The PDK used here is ASAP7 with modified .lib files: the timing, capacitance and power values were changed, while the .lef, .gds and wire RC files are unchanged. All results below are for the modified .lib, and differ from what the original PDK gives.

<file path="config.mk">
export PLATFORM = asap7
export DESIGN_NAME = simple_calculator_flat
export DESIGN_NICKNAME = d
export VERILOG_FILES = /design/src/rtl/calc_pkg.sv /design/src/rtl/simple_calculator_if.sv /design/src/rtl/seg7_decoder.sv /design/src/rtl/simple_calculator.sv /design/src/flat_wrapper.sv
export SDC_FILE = /design/constraint.sdc
export NUM_CORES = 1
export LEC_CHECK = 0
export BUFFER_PORTS_ARGS = -buffer_cell BUFx4_ASAP7_75t_R
export CAP_MARGIN = 5
export CORE_ASPECT_RATIO = 1.5
export CORE_MARGIN = 1
export CORE_UTILIZATION = 59
export CORNER = WC
export DETAILED_ROUTE_END_ITERATION = 8
export PLACE_DENSITY = 0.91
export SLEW_MARGIN = 20
export SYNTH_ARGS = -nofsm -noshare
export SYNTH_HDL_FRONTEND = slang
export SYNTH_SLANG_ARGS = --single-unit
export WC_NLDM_LIB_FILES = /design/modified/asap7sc7p5t_AO_RVT_SS_nldm_211120.lib /design/modified/asap7sc7p5t_INVBUF_RVT_SS_nldm_220122.lib /design/modified/asap7sc7p5t_OA_RVT_SS_nldm_211120.lib /design/modified/asap7sc7p5t_SIMPLE_RVT_SS_nldm_211120.lib /design/modified/asap7sc7p5t_SEQ_RVT_SS_nldm_220123.lib
</file>
<file path="constraint.sdc">
# times in ps, capacitances in fF
create_clock -name clk -period 1450 [get_ports clk]
set_clock_uncertainty 5 [all_clocks]
set_input_delay 290 -clock clk [delete_from_list [all_inputs] [get_ports clk]]
set_output_delay 290 -clock clk [all_outputs]
set_load 1 [all_outputs]
</file>
<file path="src/rtl/calc_pkg.sv">
// Shared constants and types for the simple calculator: op codes, segment
// patterns, result width and the binary-to-decimal digit split.
package calc_pkg;

  localparam int RES_W = 6;

  typedef enum logic [1:0] {
    OP_ADD = 2'b00,
    OP_SUB = 2'b01,
    OP_MUL = 2'b10,
    OP_DIV = 2'b11
  } calc_op_e;

  // Active-high segments, bit0 = a ... bit6 = g.
  localparam logic [6:0] SEG_0     = 7'h3F;
  localparam logic [6:0] SEG_1     = 7'h06;
  localparam logic [6:0] SEG_2     = 7'h5B;
  localparam logic [6:0] SEG_3     = 7'h4F;
  localparam logic [6:0] SEG_4     = 7'h66;
  localparam logic [6:0] SEG_5     = 7'h6D;
  localparam logic [6:0] SEG_6     = 7'h7D;
  localparam logic [6:0] SEG_7     = 7'h07;
  localparam logic [6:0] SEG_8     = 7'h7F;
  localparam logic [6:0] SEG_9     = 7'h6F;
  localparam logic [6:0] SEG_BLANK = 7'h00;

  typedef struct packed {
    logic [3:0] tens;
    logic [3:0] units;
  } digits_t;

  // Compare-and-subtract split of a 6-bit value into two decimal digits.
  // The units difference is always 0..9, so a 4-bit result is exact.
  function automatic digits_t bin_to_digits(input logic [RES_W-1:0] val);
    digits_t d;
    logic [RES_W-1:0] base;
    d.tens = 4'd0;
    base   = 6'd0;
    if (val >= 6'd60) begin
      d.tens = 4'd6;
      base   = 6'd60;
    end else if (val >= 6'd50) begin
      d.tens = 4'd5;
      base   = 6'd50;
    end else if (val >= 6'd40) begin
      d.tens = 4'd4;
      base   = 6'd40;
    end else if (val >= 6'd30) begin
      d.tens = 4'd3;
      base   = 6'd30;
    end else if (val >= 6'd20) begin
      d.tens = 4'd2;
      base   = 6'd20;
    end else if (val >= 6'd10) begin
      d.tens = 4'd1;
      base   = 6'd10;
    end
    d.units = 4'(val - base);
    return d;
  endfunction

endpackage

</file>
<file path="src/rtl/simple_calculator_if.sv">
// Board-side signal bundle for the calculator: operand/op switches, load and
// display-select buttons, and the two seven-segment digit outputs.
interface simple_calculator_if;
  // load is a level strobe: every rising clk edge that sees load=1 performs
  // one shift-and-store; there is no ready/back-pressure, the store always
  // completes on that edge.
  logic [2:0] a;
  logic [2:0] b;
  logic [1:0] op;
  logic       load;
  logic       addr;
  logic [6:0] sev_seg_1;
  logic [6:0] sev_seg_2;

  modport master (
    output a, b, op, load, addr,
    input  sev_seg_1, sev_seg_2
  );

  modport slave (
    input  a, b, op, load, addr,
    output sev_seg_1, sev_seg_2
  );
endinterface

</file>
<file path="src/rtl/seg7_decoder.sv">
// Decimal digit to active-high seven-segment pattern; out-of-range digits blank.
module seg7_decoder
  import calc_pkg::*;
(
  input  logic [3:0] digit,
  output logic [6:0] seg
);

  always_comb begin
    seg = SEG_BLANK;
    unique case (digit)
      4'd0:    seg = SEG_0;
      4'd1:    seg = SEG_1;
      4'd2:    seg = SEG_2;
      4'd3:    seg = SEG_3;
      4'd4:    seg = SEG_4;
      4'd5:    seg = SEG_5;
      4'd6:    seg = SEG_6;
      4'd7:    seg = SEG_7;
      4'd8:    seg = SEG_8;
      4'd9:    seg = SEG_9;
      default: seg = SEG_BLANK;
    endcase
  end

endmodule

</file>
<file path="src/rtl/simple_calculator.sv">
// 3-bit add/sub/mul/div unit with a two-entry result history (current and
// previous) shown as two decimal digits on seven-segment displays.
module simple_calculator
  import calc_pkg::*;
(
  input  logic                clk,
  input  logic                rst,
  simple_calculator_if.slave  bus
);

  logic [RES_W-1:0] result;
  logic [RES_W-1:0] mem_cur;
  logic [RES_W-1:0] mem_prev;
  logic [RES_W-1:0] shown;
  logic [RES_W-1:0] a_ext;
  logic [RES_W-1:0] b_ext;
  calc_op_e         op_sel;
  digits_t          digits;

  assign a_ext  = {3'b000, bus.a};
  assign b_ext  = {3'b000, bus.b};
  assign op_sel = calc_op_e'(bus.op);

  // Subtraction clamps at zero rather than wrapping; divide by zero yields zero.
  always_comb begin
    result = '0;
    unique case (op_sel)
      OP_ADD: result = a_ext + b_ext;
      OP_SUB: result = (bus.a >= bus.b) ? (a_ext - b_ext) : '0;
      OP_MUL: result = a_ext * b_ext;
      OP_DIV: result = (bus.b == 3'd0) ? '0 : {3'b000, bus.a / bus.b};
      default: result = '0;
    endcase
  end

  always_ff @(posedge clk or negedge rst) begin
    if (!rst) begin
      mem_cur  <= '0;
      mem_prev <= '0;
    end else if (bus.load) begin
      mem_prev <= mem_cur;
      mem_cur  <= result;
    end
  end

  // Display depends only on stored values, never on the live operands.
  assign shown  = bus.addr ? mem_prev : mem_cur;
  assign digits = bin_to_digits(shown);

  seg7_decoder u_tens (
    .digit (digits.tens),
    .seg   (bus.sev_seg_1)
  );

  seg7_decoder u_units (
    .digit (digits.units),
    .seg   (bus.sev_seg_2)
  );

endmodule

</file>
<file path="src/flat_wrapper.sv">
// flat-port wrapper written by rule: the top's interface ports become plain ports
module simple_calculator_flat import calc_pkg::*;
  (clk, rst, bus_a, bus_b, bus_op, bus_load, bus_addr, bus_sev_seg_1, bus_sev_seg_2);
  simple_calculator_if bus_i ();
  input  logic clk;
  input  logic rst;
  input wire logic [$bits(bus_i.a)-1:0] bus_a;
  input wire logic [$bits(bus_i.b)-1:0] bus_b;
  input wire logic [$bits(bus_i.op)-1:0] bus_op;
  input wire logic [$bits(bus_i.load)-1:0] bus_load;
  input wire logic [$bits(bus_i.addr)-1:0] bus_addr;
  output wire logic [$bits(bus_i.sev_seg_1)-1:0] bus_sev_seg_1;
  output wire logic [$bits(bus_i.sev_seg_2)-1:0] bus_sev_seg_2;
  assign bus_i.a = bus_a;
  assign bus_i.b = bus_b;
  assign bus_i.op = bus_op;
  assign bus_i.load = bus_load;
  assign bus_i.addr = bus_addr;
  assign bus_sev_seg_1 = bus_i.sev_seg_1;
  assign bus_sev_seg_2 = bus_i.sev_seg_2;
  simple_calculator u_core (.clk(clk), .rst(rst), .bus(bus_i));
endmodule
</file>
<file path="asap7_excerpts/config.mk">
# From asap7/config.mk (excerpt)
# A value set with ?= is a default, which the design's own settings replace.
export DONT_USE_CELLS          = *x1p*_ASAP7* *xp*_ASAP7*
export DONT_USE_CELLS          += SDF* ICG*
export IO_PLACER_H             ?= M4
export IO_PLACER_V             ?= M5
export MIN_ROUTING_LAYER       ?= M2
export MIN_CLK_ROUTING_LAYER   ?= M4
export MAX_ROUTING_LAYER       ?= M7
</file>
<file path="asap7_excerpts/tech.lef">
# From asap7/lef/asap7_tech_1x_201209.lef (excerpt)
LAYER M1
  TYPE ROUTING ;
  DIRECTION VERTICAL ;
  PITCH 0.036 ;
  WIDTH 0.018 ;
END M1
LAYER M2
  TYPE ROUTING ;
  DIRECTION HORIZONTAL ;
  WIDTH 0.018 ;
  PITCH 0.045 0.036 ;
END M2
LAYER M3
  TYPE ROUTING ;
  DIRECTION VERTICAL ;
  PITCH 0.036 ;
  WIDTH 0.018 ;
END M3
LAYER M4
  TYPE ROUTING ;
  DIRECTION HORIZONTAL ;
  PITCH 0.048 ;
  WIDTH 0.024 ;
END M4
LAYER M5
  TYPE ROUTING ;
  DIRECTION VERTICAL ;
  PITCH 0.048 ;
  WIDTH 0.024 ;
END M5
LAYER M6
  TYPE ROUTING ;
  DIRECTION HORIZONTAL ;
  PITCH 0.064 ;
  WIDTH 0.032 ;
END M6
LAYER M7
  TYPE ROUTING ;
  DIRECTION VERTICAL ;
  PITCH 0.064 ;
  WIDTH 0.032 ;
  TYPE ROUTING ;
  DIRECTION VERTICAL ;
END M7
# From asap7/lef/asap7sc7p5t_28_R_1x_220121a.lef (excerpt)
SITE asap7sc7p5t
  CLASS CORE ;
  SIZE 0.054 BY 0.270 ;
END asap7sc7p5t
</file>
<file path="asap7_excerpts/setRC.tcl">
# From asap7/setRC.tcl (excerpt)
# kohm/um and fF/um, for estimates until the routed wires are extracted.
set_layer_rc -layer M2 -resistance 4.62311E-02 -capacitance 1.84542E-01
set_layer_rc -layer M3 -resistance 3.63251E-02 -capacitance 1.53955E-01
set_layer_rc -layer M4 -resistance 2.03083E-02 -capacitance 1.89434E-01
set_layer_rc -layer M5 -resistance 1.93005E-02 -capacitance 1.71593E-01
set_layer_rc -layer M6 -resistance 1.18619E-02 -capacitance 1.76146E-01
set_layer_rc -layer M7 -resistance 1.25311E-02 -capacitance 1.47030E-01
set_wire_rc -signal -resistance 3.23151E-02 -capacitance 1.73323E-01
set_wire_rc -clock -resistance 5.13971E-02 -capacitance 1.44549E-01
</file>
<file path="asap7_excerpts/modified/cells.lib">
/* modified .lib: these are not the original PDK's values */
/* An excerpt, not the whole library; the values are the modified ones that the flow read. Cells:
   for some kinds of gate, the type with the most instances after synthesis of the first run. It
   also covers part of the worst setup path after layout of the first run. Delay tables are given
   for some arcs of that path, cut to the rows and columns near its slews and loads. Of an arc's
   conditions, only those that set its delay on the path are kept. Further tables are examples, with
   their first few index points only. Units and nominal conditions, the same in each file, are given
   once. Everything else is left out. */
/* /design/modified/asap7sc7p5t_AO_RVT_SS_nldm_211120.lib (modified) */
library (asap7sc7p5t_AO_RVT_SS_nldm_211120) {
  delay_model : table_lookup;
  capacitive_load_unit (1,ff);
  leakage_power_unit : "1pW";
  time_unit : "1ps";
  voltage_unit : "1V";
  input_threshold_pct_fall : 50;
  input_threshold_pct_rise : 50;
  nom_voltage : 0.63;
  output_threshold_pct_fall : 50;
  output_threshold_pct_rise : 50;
  slew_lower_threshold_pct_fall : 10;
  slew_lower_threshold_pct_rise : 10;
  slew_upper_threshold_pct_fall : 90;
  slew_upper_threshold_pct_rise : 90;
  lu_table_template (delay_template_7x7_x1) {
    variable_1 : input_net_transition;
    variable_2 : total_output_net_capacitance;
  }
  power_lut_template (power_template_7x7_x1) {
    variable_1 : input_transition_time;
    variable_2 : total_output_net_capacitance;
  }
  cell (AO21x1_ASAP7_75t_R) {
    area : 0.08748;
    leakage_power () {
      value : 1308.37;
    }
    pin (Y) {
      direction : output;
      function : "(A1 * A2) + (B)";
      max_capacitance : 46.08;
      internal_power () {
        related_pin : "B";
        when : "(!A1 * !A2)";
        rise_power (power_template_7x7_x1) {
          index_1 ("5, 10");
          index_2 ("0.72, 1.44");
          values ( \
            "0.0817417, 0.0844232", \
            "0.0793739, 0.0821592" \
          );
        }
      }
    }
    pin (A1) {
      direction : input;
      capacitance : 0.391025;
      rise_capacitance : 0.391025;
      fall_capacitance : 0.385366;
    }
    pin (A2) {
      direction : input;
      capacitance : 0.401472;
      rise_capacitance : 0.401291;
      fall_capacitance : 0.401472;
    }
    pin (B) {
      direction : input;
      capacitance : 0.402147;
      rise_capacitance : 0.399259;
      fall_capacitance : 0.402147;
    }
  }
  cell (AO221x1_ASAP7_75t_R) {
    area : 0.1458;
    pin (Y) {
      direction : output;
      function : "(A1 * A2) + (B1 * B2) + (C)";
      max_capacitance : 46.08;
      timing () {
        related_pin : "B1";
        timing_sense : positive_unate;
        timing_type : combinational;
        when : "(A1 * !A2 * B2 * !C)";
        cell_fall (delay_template_7x7_x1) {
          index_1 ("5, 10, 20");
          index_2 ("0.72, 1.44");
          values ( \
            "56.7309, 64.2619", \
            "58.2103, 65.7334", \
            "61.3005, 68.8391" \
          );
        }
      }
    }
    pin (A1) {
      direction : input;
      capacitance : 0.332238;
      rise_capacitance : 0.330082;
      fall_capacitance : 0.332238;
    }
    pin (A2) {
      direction : input;
      capacitance : 0.307548;
      rise_capacitance : 0.306857;
      fall_capacitance : 0.307548;
    }
    pin (B1) {
      direction : input;
      capacitance : 0.367579;
      rise_capacitance : 0.367494;
      fall_capacitance : 0.367579;
    }
    pin (B2) {
      direction : input;
      capacitance : 0.342806;
      rise_capacitance : 0.342806;
      fall_capacitance : 0.339697;
    }
    pin (C) {
      direction : input;
      capacitance : 0.3404;
      rise_capacitance : 0.337216;
      fall_capacitance : 0.3404;
    }
  }
}
/* /design/modified/asap7sc7p5t_INVBUF_RVT_SS_nldm_220122.lib (modified) */
library (asap7sc7p5t_INVBUF_RVT_SS_nldm_211120) {
  lu_table_template (delay_template_7x7_x1) {
    variable_1 : input_net_transition;
    variable_2 : total_output_net_capacitance;
  }
  cell (BUFx2_ASAP7_75t_R) {
    area : 0.0729;
    leakage_power () {
      value : 1489.86;
    }
    pin (Y) {
      direction : output;
      function : "A";
      max_capacitance : 92.16;
    }
    pin (A) {
      direction : input;
      capacitance : 0.36468;
      rise_capacitance : 0.36468;
      fall_capacitance : 0.36459;
    }
  }
  cell (BUFx4f_ASAP7_75t_R) {
    area : 0.11664;
    pin (Y) {
      direction : output;
      function : "A";
      max_capacitance : 184.32;
      timing () {
        related_pin : "A";
        timing_sense : positive_unate;
        timing_type : combinational;
        cell_fall (delay_template_7x7_x1) {
          index_1 ("5, 10, 20, 40");
          index_2 ("2.88, 5.76");
          values ( \
            "52.0393, 61.0761", \
            "55.3803, 64.4469", \
            "62.6084, 71.6613", \
            "76.413, 85.5602" \
          );
        }
      }
    }
    pin (A) {
      direction : input;
      capacitance : 0.683001;
      rise_capacitance : 0.683001;
      fall_capacitance : 0.682428;
    }
  }
  cell (INVx1_ASAP7_75t_R) {
    area : 0.04374;
    leakage_power () {
      value : 982.95;
    }
    pin (Y) {
      direction : output;
      function : "!A";
      max_capacitance : 46.08;
    }
    pin (A) {
      direction : input;
      capacitance : 0.457225;
      rise_capacitance : 0.457225;
      fall_capacitance : 0.456708;
    }
  }
  cell (INVx2_ASAP7_75t_R) {
    area : 0.05832;
    pin (Y) {
      direction : output;
      function : "!A";
      max_capacitance : 92.16;
      timing () {
        related_pin : "A";
        timing_sense : negative_unate;
        timing_type : combinational;
        cell_fall (delay_template_7x7_x1) {
          index_1 ("20, 40, 80, 160");
          index_2 ("1.44, 2.88, 5.76");
          values ( \
            "18.7501, 24.8579, 35.2406", \
            "25.2892, 33.7922, 46.6349", \
            "34.1386, 46.2217, 64.0936", \
            "45.9407, 62.5862, 87.7125" \
          );
        }
      }
    }
    pin (A) {
      direction : input;
      capacitance : 0.876394;
      rise_capacitance : 0.876394;
      fall_capacitance : 0.875044;
    }
  }
}
/* /design/modified/asap7sc7p5t_OA_RVT_SS_nldm_211120.lib (modified) */
library (asap7sc7p5t_OA_RVT_SS_nldm_211120) {
  lu_table_template (delay_template_7x7_x1) {
    variable_1 : input_net_transition;
    variable_2 : total_output_net_capacitance;
  }
  power_lut_template (power_template_7x7_x1) {
    variable_1 : input_transition_time;
    variable_2 : total_output_net_capacitance;
  }
  cell (OA21x2_ASAP7_75t_R) {
    area : 0.10206;
    leakage_power () {
      value : 2395.85;
    }
    pin (Y) {
      direction : output;
      function : "(A1 * B) + (A2 * B)";
      max_capacitance : 92.16;
      timing () {
        related_pin : "A1";
        timing_sense : positive_unate;
        timing_type : combinational;
        cell_rise (delay_template_7x7_x1) {
          index_1 ("5, 10, 20");
          index_2 ("1.44, 2.88, 5.76");
          values ( \
            "51.9394, 61.9191, 79.3378", \
            "54.5728, 64.5664, 81.9907", \
            "60.5108, 70.4567, 87.8942" \
          );
        }
      }
      internal_power () {
        related_pin : "B";
        when : "(!A1 * A2)";
        rise_power (power_template_7x7_x1) {
          index_1 ("5, 10");
          index_2 ("1.44, 2.88");
          values ( \
            "0.132148, 0.137953", \
            "0.130299, 0.1359" \
          );
        }
      }
    }
    pin (A1) {
      direction : input;
      capacitance : 0.374494;
      rise_capacitance : 0.371082;
      fall_capacitance : 0.374494;
    }
    pin (A2) {
      direction : input;
      capacitance : 0.396335;
      rise_capacitance : 0.396335;
      fall_capacitance : 0.395766;
    }
    pin (B) {
      direction : input;
      capacitance : 0.388074;
      rise_capacitance : 0.388074;
      fall_capacitance : 0.383649;
    }
  }
}
/* /design/modified/asap7sc7p5t_SIMPLE_RVT_SS_nldm_211120.lib (modified) */
library (asap7sc7p5t_SIMPLE_RVT_SS_nldm_211120) {
  lu_table_template (delay_template_7x7_x1) {
    variable_1 : input_net_transition;
    variable_2 : total_output_net_capacitance;
  }
  cell (AND2x2_ASAP7_75t_R) {
    area : 0.08748;
    leakage_power () {
      value : 2981.17;
    }
    pin (Y) {
      direction : output;
      function : "(A * B)";
      max_capacitance : 92.16;
      timing () {
        related_pin : "A";
        timing_sense : positive_unate;
        timing_type : combinational;
        cell_fall (delay_template_7x7_x1) {
          index_1 ("20, 40");
          index_2 ("1.44, 2.88, 5.76");
          values ( \
            "44.3274, 50.362, 60.5461", \
            "53.7355, 59.7474, 69.9715" \
          );
        }
      }
    }
    pin (A) {
      direction : input;
      capacitance : 0.362472;
      rise_capacitance : 0.362472;
      fall_capacitance : 0.354095;
    }
    pin (B) {
      direction : input;
      capacitance : 0.397214;
      rise_capacitance : 0.396809;
      fall_capacitance : 0.397214;
    }
  }
  cell (FAx1_ASAP7_75t_R) {
    area : 0.20412;
    leakage_power () {
      value : 2816.59;
    }
    pin (CON) {
      direction : output;
      function : "(!A * !B) + (!A * !CI) + (!B * !CI)";
      max_capacitance : 46.08;
      timing () {
        related_pin : "A";
        timing_sense : negative_unate;
        timing_type : combinational;
        when : "(B * !CI)";
        cell_rise (delay_template_7x7_x1) {
          index_1 ("10, 20, 40");
          index_2 ("1.44, 2.88, 5.76");
          values ( \
            "48.8403, 71.3594, 116.205", \
            "52.5342, 75.0322, 119.937", \
            "59.0884, 81.6326, 126.69" \
          );
        }
      }
    }
    pin (SN) {
      direction : output;
      function : "(A * B * !CI) + (A * !B * CI) + (!A * B * CI) + (!A * !B * !CI)";
      max_capacitance : 46.08;
    }
    pin (A) {
      direction : input;
      capacitance : 1.64779;
      rise_capacitance : 1.64779;
      fall_capacitance : 1.64456;
    }
    pin (B) {
      direction : input;
      capacitance : 1.80297;
      rise_capacitance : 1.80198;
      fall_capacitance : 1.80297;
    }
    pin (CI) {
      direction : input;
      capacitance : 1.36818;
      rise_capacitance : 1.36367;
      fall_capacitance : 1.36818;
    }
  }
  cell (NAND2x1_ASAP7_75t_R) {
    area : 0.08748;
    leakage_power () {
      value : 1580.85;
    }
    pin (Y) {
      direction : output;
      function : "(!A) + (!B)";
      max_capacitance : 46.08;
      timing () {
        related_pin : "A";
        timing_sense : negative_unate;
        timing_type : combinational;
        cell_rise (delay_template_7x7_x1) {
          index_1 ("10, 20, 40");
          index_2 ("0.72, 1.44, 2.88");
          values ( \
            "23.6237, 30.431, 43.7003", \
            "28.6543, 35.4203, 48.69", \
            "38.1367, 45.8855, 59.3855" \
          );
        }
      }
    }
    pin (A) {
      direction : input;
      capacitance : 0.860156;
      rise_capacitance : 0.860156;
      fall_capacitance : 0.829951;
    }
    pin (B) {
      direction : input;
      capacitance : 0.859733;
      rise_capacitance : 0.859647;
      fall_capacitance : 0.859733;
    }
  }
  cell (NOR2x1_ASAP7_75t_R) {
    area : 0.08748;
    leakage_power () {
      value : 1974.69;
    }
    pin (Y) {
      direction : output;
      function : "(!A * !B)";
      max_capacitance : 46.08;
      timing () {
        related_pin : "A";
        timing_sense : negative_unate;
        timing_type : combinational;
        cell_rise (delay_template_7x7_x1) {
          index_1 ("5, 10, 20");
          index_2 ("0.72, 1.44, 2.88");
          values ( \
            "15.7575, 21.0121, 31.4067", \
            "17.6018, 22.8954, 33.3326", \
            "20.7945, 26.1276, 36.6284" \
          );
        }
      }
    }
    pin (A) {
      direction : input;
      capacitance : 0.68635;
      rise_capacitance : 0.666557;
      fall_capacitance : 0.68635;
    }
    pin (B) {
      direction : input;
      capacitance : 0.697627;
      rise_capacitance : 0.697627;
      fall_capacitance : 0.69637;
    }
  }
  cell (OR3x1_ASAP7_75t_R) {
    area : 0.08748;
    leakage_power () {
      value : 1153.67;
    }
    pin (Y) {
      direction : output;
      function : "(A) + (B) + (C)";
      max_capacitance : 46.08;
      timing () {
        related_pin : "C";
        timing_sense : positive_unate;
        timing_type : combinational;
        cell_fall (delay_template_7x7_x1) {
          index_1 ("20, 40, 80");
          index_2 ("0.72, 1.44");
          values ( \
            "52.3075, 58.5462", \
            "56.4565, 62.6878", \
            "63.1236, 69.5986" \
          );
        }
      }
    }
    pin (A) {
      direction : input;
      capacitance : 0.411884;
      rise_capacitance : 0.411884;
      fall_capacitance : 0.411329;
    }
    pin (B) {
      direction : input;
      capacitance : 0.383177;
      rise_capacitance : 0.378232;
      fall_capacitance : 0.383177;
    }
    pin (C) {
      direction : input;
      capacitance : 0.383568;
      rise_capacitance : 0.376868;
      fall_capacitance : 0.383568;
    }
  }
  cell (TIEHIx1_ASAP7_75t_R) {
    area : 0.04374;
    leakage_power () {
      value : 1.47836;
    }
    pin (H) {
      direction : output;
      function : "1";
    }
  }
  cell (XNOR2x2_ASAP7_75t_R) {
    area : 0.16038;
    leakage_power () {
      value : 4198.35;
    }
    pin (Y) {
      direction : output;
      function : "(A * B) + (!A * !B)";
      max_capacitance : 92.16;
      timing () {
        related_pin : "A";
        timing_sense : negative_unate;
        timing_type : combinational;
        when : "!B";
        cell_fall (delay_template_7x7_x1) {
          index_1 ("80, 160, 320");
          index_2 ("1.44, 2.88, 5.76");
          values ( \
            "131.94, 142.342, 159.082", \
            "155.982, 166.289, 183.056", \
            "191.381, 201.693, 218.509" \
          );
        }
      }
    }
    pin (A) {
      direction : input;
      capacitance : 0.766862;
      rise_capacitance : 0.76617;
      fall_capacitance : 0.766862;
    }
    pin (B) {
      direction : input;
      capacitance : 0.729972;
      rise_capacitance : 0.729972;
      fall_capacitance : 0.657601;
    }
  }
}
/* /design/modified/asap7sc7p5t_SEQ_RVT_SS_nldm_220123.lib (modified) */
library (asap7sc7p5t_SEQ_RVT_SS_nldm_220123) {
  lu_table_template (delay_template_7x7) {
    variable_1 : input_net_transition;
    variable_2 : total_output_net_capacitance;
  }
  power_lut_template (passive_power_template_7x1) {
    variable_1 : input_transition_time;
  }
  cell (DFFASRHQNx1_ASAP7_75t_R) {
    area : 0.37908;
    leakage_power () {
      value : 4204.61;
    }
    pin (QN) {
      direction : output;
      function : "IQN";
      max_capacitance : 46.08;
      timing () {
        related_pin : "CLK";
        timing_sense : non_unate;
        timing_type : rising_edge;
        cell_rise (delay_template_7x7) {
          index_1 ("5, 10, 20");
          index_2 ("0.72, 1.44");
          values ( \
            "102.559, 113.617", \
            "105.064, 116.142", \
            "110.121, 121.21" \
          );
        }
      }
    }
    pin (CLK) {
      direction : input;
      capacitance : 0.429642;
      rise_capacitance : 0.429642;
      fall_capacitance : 0.429062;
      internal_power () {
        when : "(!D * !RESETN * !SETN * !QN)";
        rise_power (passive_power_template_7x1) {
          index_1 ("5, 10, 20");
          values ( \
            "0.246231, 0.244407, 0.241519" \
          );
        }
      }
    }
    pin (D) {
      direction : input;
      capacitance : 0.522533;
      rise_capacitance : 0.522533;
      fall_capacitance : 0.516476;
    }
    pin (RESETN) {
      direction : input;
      capacitance : 0.696985;
      rise_capacitance : 0.696985;
      fall_capacitance : 0.694055;
    }
    pin (SETN) {
      direction : input;
      capacitance : 1.01615;
      rise_capacitance : 1.01615;
      fall_capacitance : 1.01564;
    }
    ff (IQN,IQNN) {
      clear : "!SETN";
      clocked_on : "CLK";
      next_state : "!D";
      preset : "!RESETN";
    }
  }
}
</file>
(results with the modified .lib)
# After elaboration in Yosys (flattened, before gate mapping)
# Memories as Yosys holds them, arrays and structs flattened.
# Cells that the tools add are included.
[totals]
romBits = 224
output_inout_bits = 14
memories = 2
register_bits = 12
input_bits = 12
wordCells = 37
[op_classes]
n_reduce_logical = 2
mux = 16
mul = 1
addsub = 3
n_lt_le_gt_ge = 7
div = 1
n_eq_ne = 3
[memory_table]
columns = ["name", "depth", "width", "rd", "rd_ports_with_merged_regs", "write_ports", "line_no", "rtl"]
rows = [
  ["(no name shown)", 16, 7, 1, 0, 0, "seg7_decoder.sv:11", "unique case (digit)"],
  ["(no name shown)", 16, 7, 1, 0, 0, "seg7_decoder.sv:11", ""],
]
[ops]
columns = ["cell", "count"]
rows = [
  ["2-to-1 mux 4 bit", 11],
  ["one-hot mux 6 bit (4 select lines)", 1],
  ["greater-or-equal comparator 6 bit (second input constant)", 3],
  ["greater-or-equal comparator 6 x 5 -> 1 bit (second input constant)", 2],
  ["2-to-1 mux 6 bit", 2],
  ["greater-or-equal comparator 6 x 4 -> 1 bit (second input constant)", 1],
  ["multiplier 3 x 3 -> 6 bit", 1],
  ["adder 3 x 3 -> 4 bit", 1],
  ["== test 2 bit (second input constant)", 2],
  ["subtractor 3 x 3 -> 4 bit", 1],
  ["subtractor 4 bit", 1],
  ["divider 3 x 3 -> 3 bit", 1],
  ["greater-or-equal comparator 3 bit", 1],
  ["zero test 3 bit", 1],
  ["2-to-1 mux 3 bit", 1],
  ["== test 2 x 1 -> 1 bit (second input constant)", 1],
  ["zero test 2 bit", 1],
  ["2-to-1 mux 1 bit", 1],
]

# Longest topological paths before layout
# Gate-level depths: netlist of the first run.
# An unclocked memory read counts as a cell.
[logic_depth]
depth_word = 10
depth_mapped = 15
ltp_nobuf = 13

# Cells and area by module
# A second synthesis of the first run with hierarchy kept.
[unflattened]
hier_cells = 235
hier_area_um2 = 25.675
[by_module_without_submodules]
columns = ["module", "cells_each", "instances", "area_per_inst_um2", "seq_area_each_um2"]
rows = [
  ["simple_calculator", 175, 1, 20.208, 4.549],
  ["seg7_decoder at u_core.u_tens", 31, 1, 2.887, 0.000],
  ["seg7_decoder at u_core.u_units", 29, 1, 2.581, 0.000],
]

# Least setup slack after synthesis of the first run
# OpenSTA, ideal clock, no wires.
[synth_path]
path_kind = "input port to output port"
start = "in bus_addr"
end = "out bus_sev_seg_2[0]"
cell_stages = 13
arrival_ps = 1113.7
setup_slack_ps = 41.3
path_buffers = 2
required_time_ps = 1155.0
cell_sequence = "AND2x2 > AO21x1 > BUFx4f > NAND2x1 > INVx1 > AO21x1 > AO221x1 > AND2x2 > FAx1 > INVx1 > XNOR2x2 > OR3x1 > BUFx2"
[synth_via]
elab_chain_len = 10
word_cells_on_any_way = 15
cone_classes = "add/sub (1); order compare (6); mux (7); memory (1)"
[synth_lines]
columns = ["item", "line_no", "rtl"]
rows = [
  ["start, declared", "flat_wrapper.sv:11", "input wire logic [$bits(bus_i.addr)-1:0] bus_addr;"],
  ["2-to-1 mux 6 bit (*)", "simple_calculator.sv:47", "assign shown = bus.addr ? mem_prev : mem_cur;"],
  ["greater-or-equal comparator 6 x 4 -> 1 bit", "calc_pkg.sv:54", "end else if (val >= 6'd10) begin"],
  ["2-to-1 mux 4 bit", "calc_pkg.sv:54", ""],
  ["2-to-1 mux 4 bit", "calc_pkg.sv:51", "end else if (val >= 6'd20) begin"],
  ["2-to-1 mux 4 bit", "calc_pkg.sv:48", "end else if (val >= 6'd30) begin"],
  ["2-to-1 mux 4 bit", "calc_pkg.sv:45", "end else if (val >= 6'd40) begin"],
  ["2-to-1 mux 4 bit", "calc_pkg.sv:42", "end else if (val >= 6'd50) begin"],
  ["2-to-1 mux 4 bit", "calc_pkg.sv:39", "if (val >= 6'd60) begin"],
  ["subtractor 4 bit (*)", "calc_pkg.sv:58", "d.units = 4'(val - base);"],
  ["memory read (16 x 7 bit) (*)", "n/a", ""],
  ["end, declared", "flat_wrapper.sv:13", "output wire logic [$bits(bus_i.sev_seg_2)-1:0] bus_sev_seg_2;"],
]
# Every way passes the cells marked *; elsewhere a longest branch is shown, timed or not.

# Final worst setup path of the first run
# Ends and elaborated chain as after synthesis.

# Use of the excerpt's cells after synthesis of the first run
[synth_cell_usage]
columns = ["lib_cell", "count", "total_area_um2"]
rows = [
  ["AO21x1", 22, 1.925],
  ["BUFx2", 22, 1.604],
  ["OA21x2", 17, 1.735],
  ["AND2x2", 16, 1.400],
  ["NAND2x1", 16, 1.400],
  ["INVx1", 16, 0.700],
  ["DFFASRHQNx1", 12, 4.549],
  ["OR3x1", 11, 0.962],
  ["XNOR2x2", 6, 0.962],
  ["FAx1", 4, 0.816],
  ["BUFx4f", 4, 0.467],
  ["NOR2x1", 4, 0.350],
  ["INVx2", 3, 0.175],
  ["AO221x1", 1, 0.146],
  ["TIEHIx1", 1, 0.044],
  ["types not in the excerpt (25)", 66, 8.048],
  ["total", 221, 25.282],
]

# Slew, load and delay along the final worst setup path of the first run
# Extracted parasitics: loads include the wires, and delays are computed at the effective capacitance, not at the whole load.
[layout_launch]
path_kind = "input port to output port"
port_arrival_ps = 290.0
[layout_arcs]
columns = ["lib_cell", "arc", "edge_in_out", "wire_delay_in_ps", "input_slew_ps", "fanout", "load_cap_fF", "arc_delay_ps", "t_out_ps"]
rows = [
  ["BUFx4f", "A -> Y", "fall -> fall", 0.1, 0.2, 4, 4.45, 53.6, 343.7],
  ["AND2x4", "A -> Y", "fall -> fall", 0.2, 37.5, 2, 1.45, 48.2, 392.1],
  ["AO21x1", "B -> Y", "fall -> fall", 0.1, 17.1, 2, 1.81, 56.0, 448.1],
  ["NAND2x1", "A -> Y", "fall -> rise", 0.1, 37.6, 2, 1.88, 48.7, 496.9],
  ["INVx2", "A -> Y", "rise -> fall", 0.2, 62.3, 3, 1.96, 34.0, 531.1],
  ["AO21x1", "B -> Y", "fall -> fall", 0.1, 36.6, 1, 0.46, 50.9, 582.0],
  ["AO221x1", "B1 -> Y", "fall -> fall", 0.0, 17.8, 1, 0.47, 58.0, 640.1],
  ["AND2x2", "A -> Y", "fall -> fall", 0.0, 22.4, 1, 1.79, 46.9, 687.0],
  ["FAx1", "A -> CON", "fall -> rise", 0.1, 22.0, 3, 1.58, 55.3, 742.4],
  ["FAx1", "CON -> SN", "rise -> fall", 0.0, 93.9, 2, 1.45, 52.5, 794.9],
  ["INVx1", "A -> Y", "fall -> rise", 0.1, 91.8, 3, 2.16, 66.6, 861.6],
  ["XNOR2x2", "A -> Y", "rise -> fall", 0.2, 82.0, 1, 0.47, 125.6, 987.4],
  ["OR3x1", "C -> Y", "fall -> fall", 0.0, 28.2, 1, 0.89, 55.4, 1042.8],
  ["BUFx4f", "A -> Y", "fall -> fall", 0.1, 23.4, 1, 1.11, 59.3, 1102.2],
]
[layout_path_end]
arrival_ps = 1102.3
required_time_ps = 1155.0
setup_slack_ps = 52.7

(results with the modified .lib)
==> out/results.tsv, run 1 <==
stage	metric	value	unit
worst_setup_path	cp.buffers_inverters	4	
floorplan	die_x	7.344	um
sta	slew_violations	0	
grt	track_usage	7.377	%
sta	finalHoldViolCount	0	
power_and_ir_drop	seqPwrFrac	18.7	%
sta	max_freq	715.7	MHz
power_and_ir_drop	ir_worst_vdd	709.5	uV
floorplan	fp.dieH	10.02	um
sta	fin_crit_sh	96.37	%
clocking	clk_latency	124	ps
sta	rsz0062_at_grt	false	
place	hpwl	359.5	um
synth	yosys_warnings	1	
grt	overflow	0	
worst_setup_path	critPathMaxFanout	4	
min_path	min_path_type	reg -> reg	
clocking	clock-sinks	12	
worst_setup_path	cp_slowest_cell	XNOR2x2	
final_layout	drive_above_1_share	44.58	%
run_status	status	completed	
synth	synth-xor-area-share	7.209	%
power_and_ir_drop	p_leak	321.0	nW
sta	slew_headroom	58.12	%
power_and_ir_drop	pwr-share-clk	10.4	%
worst_setup_path	crit_path_end_kind	output pin	
clocking	cts-hold-fix-buffers	0	
synth	synth_comb_area_leader	compound AO/OA/AOI/OAI gates	
worst_setup_path	max_stage_delay	126	ps
power_and_ir_drop	switching_share	28.77	%
synth	ys_types	40	
route	wl	413	um
power_and_ir_drop	powerDensity	1571	mW/mm^2
place	pre_cts_ws	-1.621	ps
floorplan	io-pin-count	26	
final_layout	antennaDiodeCount	0	
synth	synthCells	221	
min_path	holdPathStages	2	
worst_setup_path	crit_required	1155	ps
route	drc	0	
final_layout	areaGrowthSynthToFinish	15.92	%
floorplan	num_rows	29	
route	detail-route-antenna-nets	0	
worst_setup_path	cp-start-kind	primary input	
final_layout	nNetsFinal	257	
clocking	cts_max_level	1	
synth	ys_ff_latch	12	
route	viasPerCell	6.097	
synth	yosys.area.top_type	DFFASRHQNx1	
synth	synth_compound_area_share	26.70	%
synth	synth_top_area_share	17.99	%
route	wl_per_cell	1.386	um
worst_setup_path	criticalPathCategory	in -> out	
floorplan	die_area	73.56	um^2
synth	synth_area_leaders	DFFASRHQNx1, AO21x1, OA21x2, BUFx2, AND2x2	
clocking	root_buffer	BUFx2	
route	vias	1817	
worst_setup_path	worstPathCellList	BUFx4f -> AND2x4 -> AO21x1 -> NAND2x1 -> INVx2 -> AO21x1 -> AO221x1 -> AND2x2 -> FAx1 -> INVx1 -> XNOR2x2 -> OR3x1 -> BUFx4f	
clocking	clk_path_buf_depth	2	
grt	grt_pass1_vias	1804	
power_and_ir_drop	power_frac_comb	71.0	%
worst_setup_path	worst-path-stages	13	
floorplan	core-area	41.44	um^2
place	place_congestion	0.5227	
sta	finalSetupViolCount	0	
grt	grt_pass1_wl	717	um
place	port-buffer-count	25	
sta	fin_ws	52.67	ps
worst_setup_path	r2r_cells	2	
clocking	cts_tree	built	
power_and_ir_drop	switchingPower	0.00001324	W
grt	grt_max_degree	18	
route	drt_first_pass_iters	2	
sta	whs	145.8	ps
sta	finalSetupTns	0	ps
synth	syn_avg_cell_area	0.1144	um^2
clocking	clkTransAtPathRegs	60	ps
synth	syn_area	25.28	um^2
floorplan	initial_core_util	61.01	%
synth	yosys.area_share.simple	25.89	%
job	maxCapViolations	0	
clocking	cts_buffers	3	
synth	synthAdderAreaFrac	5.306	%
worst_setup_path	arrival	1102	ps
power_and_ir_drop	internal_power	0.00003247	W
sta	post-route-min-period	1397	ps
worst_setup_path	cp_top_family	buffers and inverters	
synth	ys_seq_area_share	17.99	%
route	drt_iter0_drc	36	
sta	tightest_slew	134.0	ps
[cell usage in the layout, fill, tap and decap left out, drive strengths merged, types with 6 or more instances in the layout]
cell / instances
OA21: 17
TIEHI: 12
OR3: 11
DFFASRHQN: 12
NAND2: 16
AND2: 17
XNOR2: 10
AO21: 23
AND3: 11
OA211: 6
BUF: 41
INV: 23
[cell type report]
type,count,area (um^2)
multi-input combinational,152,16.59
fill,211,12.13
sequential,12,4.549
timing repair buffer,38,4.491
tap,58,1.691
inverter,22,1.181
tie,12,0.5249
clock buffer,3,0.2187
clock inverter,1,0.05832
[kinds of logic (layout without fill, tap and decap cells)]
kind of cell             count (synthesis)  in the layout
AND/OR/NAND/NOR                         71             71
flip-flops                              12             12
other                                    1             12
XOR/XNOR                                11             11
buffers and inverters                   56             64
adder cells (fa/ha/maj)                  8              8
AO/OA/AOI/OAI                           62             62
[cells in the mapped netlist]
library cell	count
AO21x1	22
FAx1	4
AND2x2	16
BUFx4f	4
BUFx3	3
AND4x1	1
OR2x2	2
INVx4	1
AO221x2	1
INVx2	3
AND3x1	11
XNOR2x1	4
AOI211x1	1
AOI221x1	3
OAI21x1	3
OR4x1	3
BUFx2	22
AO21x2	1
MAJx2	4
AND2x4	1
AOI21x1	5
OAI22x1	1
AO221x1	1
XOR2x2	1
BUFx6f	5
NOR2x1	4
AND5x1	1
NAND3x1	1
AO32x1	1
XNOR2x2	6
TIEHIx1	1
INVx1	16
DFFASRHQNx1	12
OR5x1	2
OA211x2	6
AND4x2	2
NAND2x1	16
OA21x2	17
OR3x1	11
INVx5	2
[power groups by stage]
| stage | combinational (W) | sequential (W) | clock, W |
|---|---|---|---|
| finish | 0.0000327 | 0.00000860 | 0.00000477 |
| global route | 0.0000340 | 0.00000866 | 0.00000514 |
| CTS | 0.0000324 | 0.00000859 | 0.00000487 |
| detailed placement | 0.0000324 | 0.00000880 | 0 |
| global placement | 0.0000320 | 0.00000877 | 0 |
| floorplan | 0.0000247 | 0.00000873 | 0 |
[worst register-to-register path, stage by stage (launching register included)]
cell	delay [ps]
DFFASRHQNx1	156
INVx1	44
OA21x2	72
[sequential cells by signal, indices dropped and copies added, names as in the netlist]
register	count
u_core.mem_cur	6
u_core.mem_prev	6
[metrics by stage]
| step | instances | area (um^2) | util (%) | total power, W |
|---|---|---|---|---|
| floorplan | 232 | 25.76 | - | 0.00003347 |
| global placement | 294 | 28.84 | 69.60 | 0.00004080 |
| detailed placement | 294 | 28.84 | 69.60 | 0.00004120 |
| CTS | 298 | 29.12 | 70.27 | 0.00004589 |
| global route | 298 | 29.31 | 70.72 | 0.00004775 |
| finish | 298 | 29.31 | 70.72 | 0.00004604 |
[worst paths after layout]
path	slack, ps	end	from
max in group asynchronous	1234	u_core.mem_cur[0]	rst
min in group asynchronous	164	u_core.mem_prev[5]	rst
min	146	u_core.mem_prev[2]	u_core.mem_prev[2]
max	53	bus_sev_seg_2[0]	bus_addr
min reg2reg	146	u_core.mem_prev[2]	u_core.mem_prev[2]
max reg2reg	1144	u_core.mem_prev[3]	u_core.mem_cur[3]
[metal layers]
| layer | global-route usage, % | routed length, um | up-vias |
|---|---|---|---|
| M3 | 19.22 | 262 | 54 |
| M4 | 1.589 | 22 | 12 |
| M6 | 0 | 0 | 0 |
| M1 | - | - | 748 |
| M5 | 2.663 | 13 | 0 |
| M2 | 11.16 | 113 | 1003 |
| M7 | 0 | 0 | - |
[repair_timing]
action | in CTS | in global routing
setup buffers | 0 | 1
gates resized for setup | 0 | 7
pin swaps | 1 | 5
setup endpoints to repair | 1 | 6
gates cloned | 0 | 0
Power figures use the tool's default switching activity.
==> run 2: changes to the inputs <==
--- a/config.mk
+++ b/config.mk
@@ -13,6 +13,7 @@
 export CORNER = WC
 export DETAILED_ROUTE_END_ITERATION = 8
 export PLACE_DENSITY = 0.91
+export RECOVER_POWER = 50
 export SLEW_MARGIN = 20
 export SYNTH_ARGS = -nofsm -noshare
 export SYNTH_HDL_FRONTEND = slang
(results with the modified .lib)
==> out/results.tsv, run 2 (synthesized netlist as in run 1, its figures left out) <==
stage	metric	value	unit
grt	grt_pass1_wl	717	um
clocking	root_buffer	BUFx2	
grt	grt_max_degree	18	
power_and_ir_drop	p_leak	320.0	nW
final_layout	nNetsFinal	257	
job	maxCapViolations	0	
sta	finalHoldViolCount	0	
floorplan	initial_core_util	61.01	%
route	wl	413	um
power_and_ir_drop	ir_worst_vdd	709.7	uV
place	pre_cts_ws	-1.621	ps
route	detail-route-antenna-nets	0	
route	drt_first_pass_iters	2	
place	hpwl	359.5	um
power_and_ir_drop	powerDensity	1573	mW/mm^2
sta	tightest_slew	253.5	ps
grt	grt_pass1_vias	1804	
route	drc	0	
min_path	min_path_type	reg -> reg	
grt	track_usage	7.377	%
sta	post-route-min-period	1397	ps
floorplan	die_x	7.344	um
grt	overflow	0	
final_layout	areaGrowthSynthToFinish	15.74	%
sta	fin_ws	52.68	ps
clocking	cts_max_level	1	
floorplan	num_rows	29	
sta	rsz0062_at_grt	false	
run_status	status	completed	
route	viasPerCell	6.097	
worst_setup_path	crit_path_end_kind	output pin	
worst_setup_path	criticalPathCategory	in -> out	
final_layout	final_cell_mix	AO21x1, BUFx4, OA21x2	
power_and_ir_drop	power.total	0.00004603	W
worst_setup_path	arrival	1102	ps
place	place_inst	294	
sta	slew_headroom	20.79	%
clocking	cts_buffers	3	
final_layout	antennaDiodeCount	0	
final_layout	reg_top3	u_core.mem_cur: 6 flops, u_core.mem_prev: 6 flops	
final_layout	drive_above_1_share	44.17	%
clocking	clock-sinks	12	
route	wl_per_cell	1.386	um
floorplan	die_area	73.56	um^2
sta	slew_violations	0	
clocking	clkTransAtPathRegs	60	ps
worst_setup_path	critPathMaxFanout	4	
clocking	clk_path_buf_depth	2	
floorplan	core-area	41.44	um^2
clocking	cts-hold-fix-buffers	0	
floorplan	io-pin-count	26	
worst_setup_path	cp-start-kind	primary input	
final_layout	stdcell_count	298	
floorplan	fp.dieH	10.02	um
place	place_congestion	0.5227	
route	vias	1817	
sta	fin_crit_sh	96.37	%
route	drt_iter0_drc	34	
worst_setup_path	crit_required	1155	ps
clocking	cts_tree	built	
sta	finalSetupTns	0	ps
clocking	clk_latency	124	ps
sta	max_freq	715.7	MHz
final_layout	utilization	70.62	%
place	port-buffer-count	25	
sta	finalSetupViolCount	0	
## run 2: cell count changes in the layout (fill, tap and decap cells not counted)
cell   before  now
INVx2       5    4
BUFx4      22   21
INVx1      15   16
BUFx2       3    4
## run 2: what timing repair did
action | in CTS | in global routing
pin swaps | 1 | 5
setup buffers | 0 | 1
resized for setup | 0 | 7
setup endpoints to repair | 1 | 6
## run 2: critical path, cell delays in order
cell and delay, ps:
BUFx4f 54, AND2x4 48, AO21x1 56, NAND2x1 49, INVx2 34, AO21x1 51, AO221x1 58, AND2x2 47
FAx1 108, INVx1 67, XNOR2x2 126, OR3x1 55, BUFx4f 59
## run 2: layout make-up
type | count | area [um^2]
Multi-Input combinational cell | 152 | 16.59
Timing Repair Buffer | 38 | 4.461
Sequential cell | 12 | 4.549
Tap cell | 58 | 1.691
Inverter | 22 | 1.166
Fill cell | 211 | 12.17
Tie cell | 12 | 0.5249
Clock buffer | 3 | 0.2187
Clock inverter | 1 | 0.05832
## run 2: power by group
group / switching (W) / total, W / leakage (nW) / internal [W]
Sequential: 0.000000515 / 0.00000860 / 29.4 / 0.00000805
Combinational: 0.0000105 / 0.0000327 / 287 / 0.0000219
Clock: 0.00000222 / 0.00000477 / 3.22 / 0.00000255
## run 2: path summary, 6_finish.rpt
kind | slack (ps) | start | cells past startpoint | to
worst max register to register | 1140 | u_core.mem_prev[3] | 2 | u_core.mem_prev[3]
min in group asynchronous | 165 | rst | 1 | u_core.mem_prev[5]
worst min register to register | 146 | u_core.mem_prev[2] | 2 | u_core.mem_prev[2]
worst min-delay path | 146 | u_core.mem_prev[2] | 2 | u_core.mem_prev[2]
worst max-delay path | 53 | bus_addr | 13 | bus_sev_seg_2[0]
max in group asynchronous | 1224 | rst | 1 | u_core.mem_cur[0]
## run 2: routing by layer
| layer | GRT usage (%) | wire length, um | up-vias |
|---|---|---|---|
| M1 | - | - | 748 |
| M2 | 11.16 | 113 | 1003 |
| M7 | 0 | 0 | - |
| M5 | 2.663 | 13 | 0 |
| M4 | 1.589 | 22 | 12 |
| M6 | 0 | 0 | 0 |
| M3 | 19.22 | 262 | 54 |
## run 2: stage by stage
stage | hold slack (ps) | instance area [um^2]
floorplan | 199.5 | 25.76
detailed placement | 148.4 | 28.84
CTS | 147.0 | 29.12
global placement | 148.7 | 28.84
global route | 150.8 | 29.26
finish | 145.8 | 29.26
==> run 3: changes to the inputs <==
--- a/config.mk
+++ b/config.mk
@@ -9,10 +9,10 @@
 export CAP_MARGIN = 5
 export CORE_ASPECT_RATIO = 1.5
 export CORE_MARGIN = 1
-export CORE_UTILIZATION = 59
+export CORE_UTILIZATION = 45
 export CORNER = WC
 export DETAILED_ROUTE_END_ITERATION = 8
-export PLACE_DENSITY = 0.91
+export PLACE_DENSITY = 0.74
 export RECOVER_POWER = 50
 export SLEW_MARGIN = 20
 export SYNTH_ARGS = -nofsm -noshare
(results with the modified .lib)
==> out/results.tsv, run 3 (synthesized netlist as in run 1, its figures left out) <==
stage	metric	value	unit
run_status	status	completed	
final_layout	reg_top3	u_core.mem_cur: 6 flops, u_core.mem_prev: 6 flops	
floorplan	die_area	90.78	um^2
power_and_ir_drop	seqPwrFrac	18.7	%
power_and_ir_drop	internal_power	0.00003247	W
sta	finalSetupViolCount	0	
worst_setup_path	cp_slowest_cell	FAx1	
clocking	clk_path_buf_depth	2	
grt	grt_pass1_vias	1700	
sta	slew_headroom	16.94	%
sta	rsz0062_at_grt	false	
clocking	cts_max_level	1	
job	maxCapViolations	0	
floorplan	num_rows	33	
place	place_congestion	0.5406	
worst_setup_path	arrival	1102	ps
clocking	root_buffer	BUFx2	
power_and_ir_drop	p_leak	309.5	nW
clocking	cts_tree	built	
final_layout	stdcell_count	303	
power_and_ir_drop	power_frac_comb	70.6	%
route	vias	1762	
grt	grt_max_degree	18	
power_and_ir_drop	pwr-share-clk	10.6	%
route	drt_iter0_drc	55	
clocking	cts-hold-fix-buffers	0	
floorplan	io-pin-count	26	
place	place_inst	298	
clocking	cts_buffers	3	
final_layout	nNetsFinal	254	
sta	post-route-min-period	1397	ps
place	port-buffer-count	25	
worst_setup_path	rr_startpoint	u_core.mem_cur[4]	
worst_setup_path	max_stage_delay	104	ps
worst_setup_path	crit_path_end_kind	output pin	
sta	slew_violations	0	
grt	grt_pass1_wl	695	um
clocking	clk_latency	124	ps
min_path	min_path_type	reg -> reg	
final_layout	antennaDiodeCount	0	
worst_setup_path	criticalPathCategory	in -> out	
worst_setup_path	worstPathCellList	BUFx6f -> AND2x4 -> AO21x1 -> NAND2x1 -> INVx2 -> AO21x1 -> AO221x1 -> AND2x2 -> FAx1 -> INVx1 -> BUFx6f -> AND2x2 -> OAI21x1 -> BUFx4	
place	hpwl	344.2	um
power_and_ir_drop	powerDensity	1581	mW/mm^2
sta	whs	146.5	ps
floorplan	die_x	8.120	um
final_layout	final_cell_mix	AO21x1, BUFx4, OA21x2	
floorplan	fp.dieH	11.18	um
route	viasPerCell	5.815	
power_and_ir_drop	switching_share	28.49	%
worst_setup_path	crit_required	1155	ps
route	wl_per_cell	1.327	um
clocking	clkTransAtPathRegs	68	ps
route	drt_first_pass_iters	2	
sta	max_freq	715.8	MHz
final_layout	drive_above_1_share	43.04	%
grt	track_usage	5.699	%
worst_setup_path	startpoint	bus_addr	
place	pre_cts_ws	-25.67	ps
worst_setup_path	cp-start-kind	primary input	
final_layout	areaGrowthSynthToFinish	14.70	%
clocking	clock-sinks	12	
floorplan	initial_core_util	46.92	%
sta	finalHoldViolCount	0	
grt	overflow	0	
floorplan	core-area	53.89	um^2
worst_setup_path	critPathMaxFanout	7	
sta	fin_ws	53.00	ps
route	detail-route-antenna-nets	0	
power_and_ir_drop	switchingPower	0.00001306	W
route	drc	0	
sta	fin_crit_sh	96.34	%
route	wl	402	um
power_and_ir_drop	ir_worst_vdd	314.5	uV
sta	tightest_slew	265.8	ps
final_layout	fill_cells	302	
min_path	hp-start	u_core.mem_prev[5]	
## run 3: path summary, 6_finish.rpt
kind	slack, ps	depth (start not counted)	to
min reg2reg	147	2	u_core.mem_prev[5]
max reg2reg	1133	2	u_core.mem_prev[4]
min	147	2	u_core.mem_prev[5]
max in group asynchronous	1223	1	u_core.mem_prev[4]
max	53	14	bus_sev_seg_2[6]
min in group asynchronous	166	1	u_core.mem_prev[1]
## run 3: repair_timing
action                                  CTS  global route
hold endpoints to repair                  0             0
pin swaps                                 4             3
endpoints found under the setup margin    3             2
resized for setup                         3             2
setup buffers                             1             0
## run 3: stage by stage
stage                     area (um^2)  utilization, %  TNS [ps]  total power [W]
final                           29.00           53.81         0       0.00004584
after global routing            29.00           53.81         0       0.00004749
after floorplan                 25.76               -         0       0.00003347
after detailed placement        28.49           52.87    -38.82       0.00004012
after global placement          28.49           52.87    -20.66       0.00003998
after CTS                       29.00           53.81         0       0.00004597
## run 3: layout make-up
| type | instances | area (um^2) | area share [%] |
|---|---|---|---|
| Clock buffer | 3 | 0.2187 | 0.7541 |
| Clock inverter | 1 | 0.05832 | 0.2011 |
| Inverter | 22 | 1.166 | 4.022 |
| Multi-Input combinational cell | 152 | 16.52 | 56.96 |
| Sequential cell | 12 | 4.549 | 15.69 |
| Tap cell | 66 | 1.925 | 6.637 |
| Tie cell | 12 | 0.5249 | 1.810 |
| Timing Repair Buffer | 35 | 4.039 | 13.93 |
## run 3: worst max-delay path: cells and delay by family
family,cells,cell delay (ps)
AO/OA/AOI/OAI,4,187
buffers and inverters,5,344
adder cells (fa/ha/maj),1,104
AND/OR/NAND/NOR,4,174
## run 3: per-layer routing
layer  vias to the layer above  track usage (%)  wire length, um
M7                           -                0                0
M6                           0                0                0
M5                           0            2.188               12
M4                          14           0.4525               17
M3                          61            14.01              242
M2                         947            10.53              129
M1                         740                -                -
## run 3: power by group through the flow
stage	Combinational, W	Clock (W)	Sequential [W]
CTS	0.0000325	0.00000489	0.00000860
global route	0.0000337	0.00000513	0.00000865
finish	0.0000324	0.00000488	0.00000859
detailed placement	0.0000313	0	0.00000879
floorplan	0.0000247	0	0.00000873
global placement	0.0000312	0	0.00000878
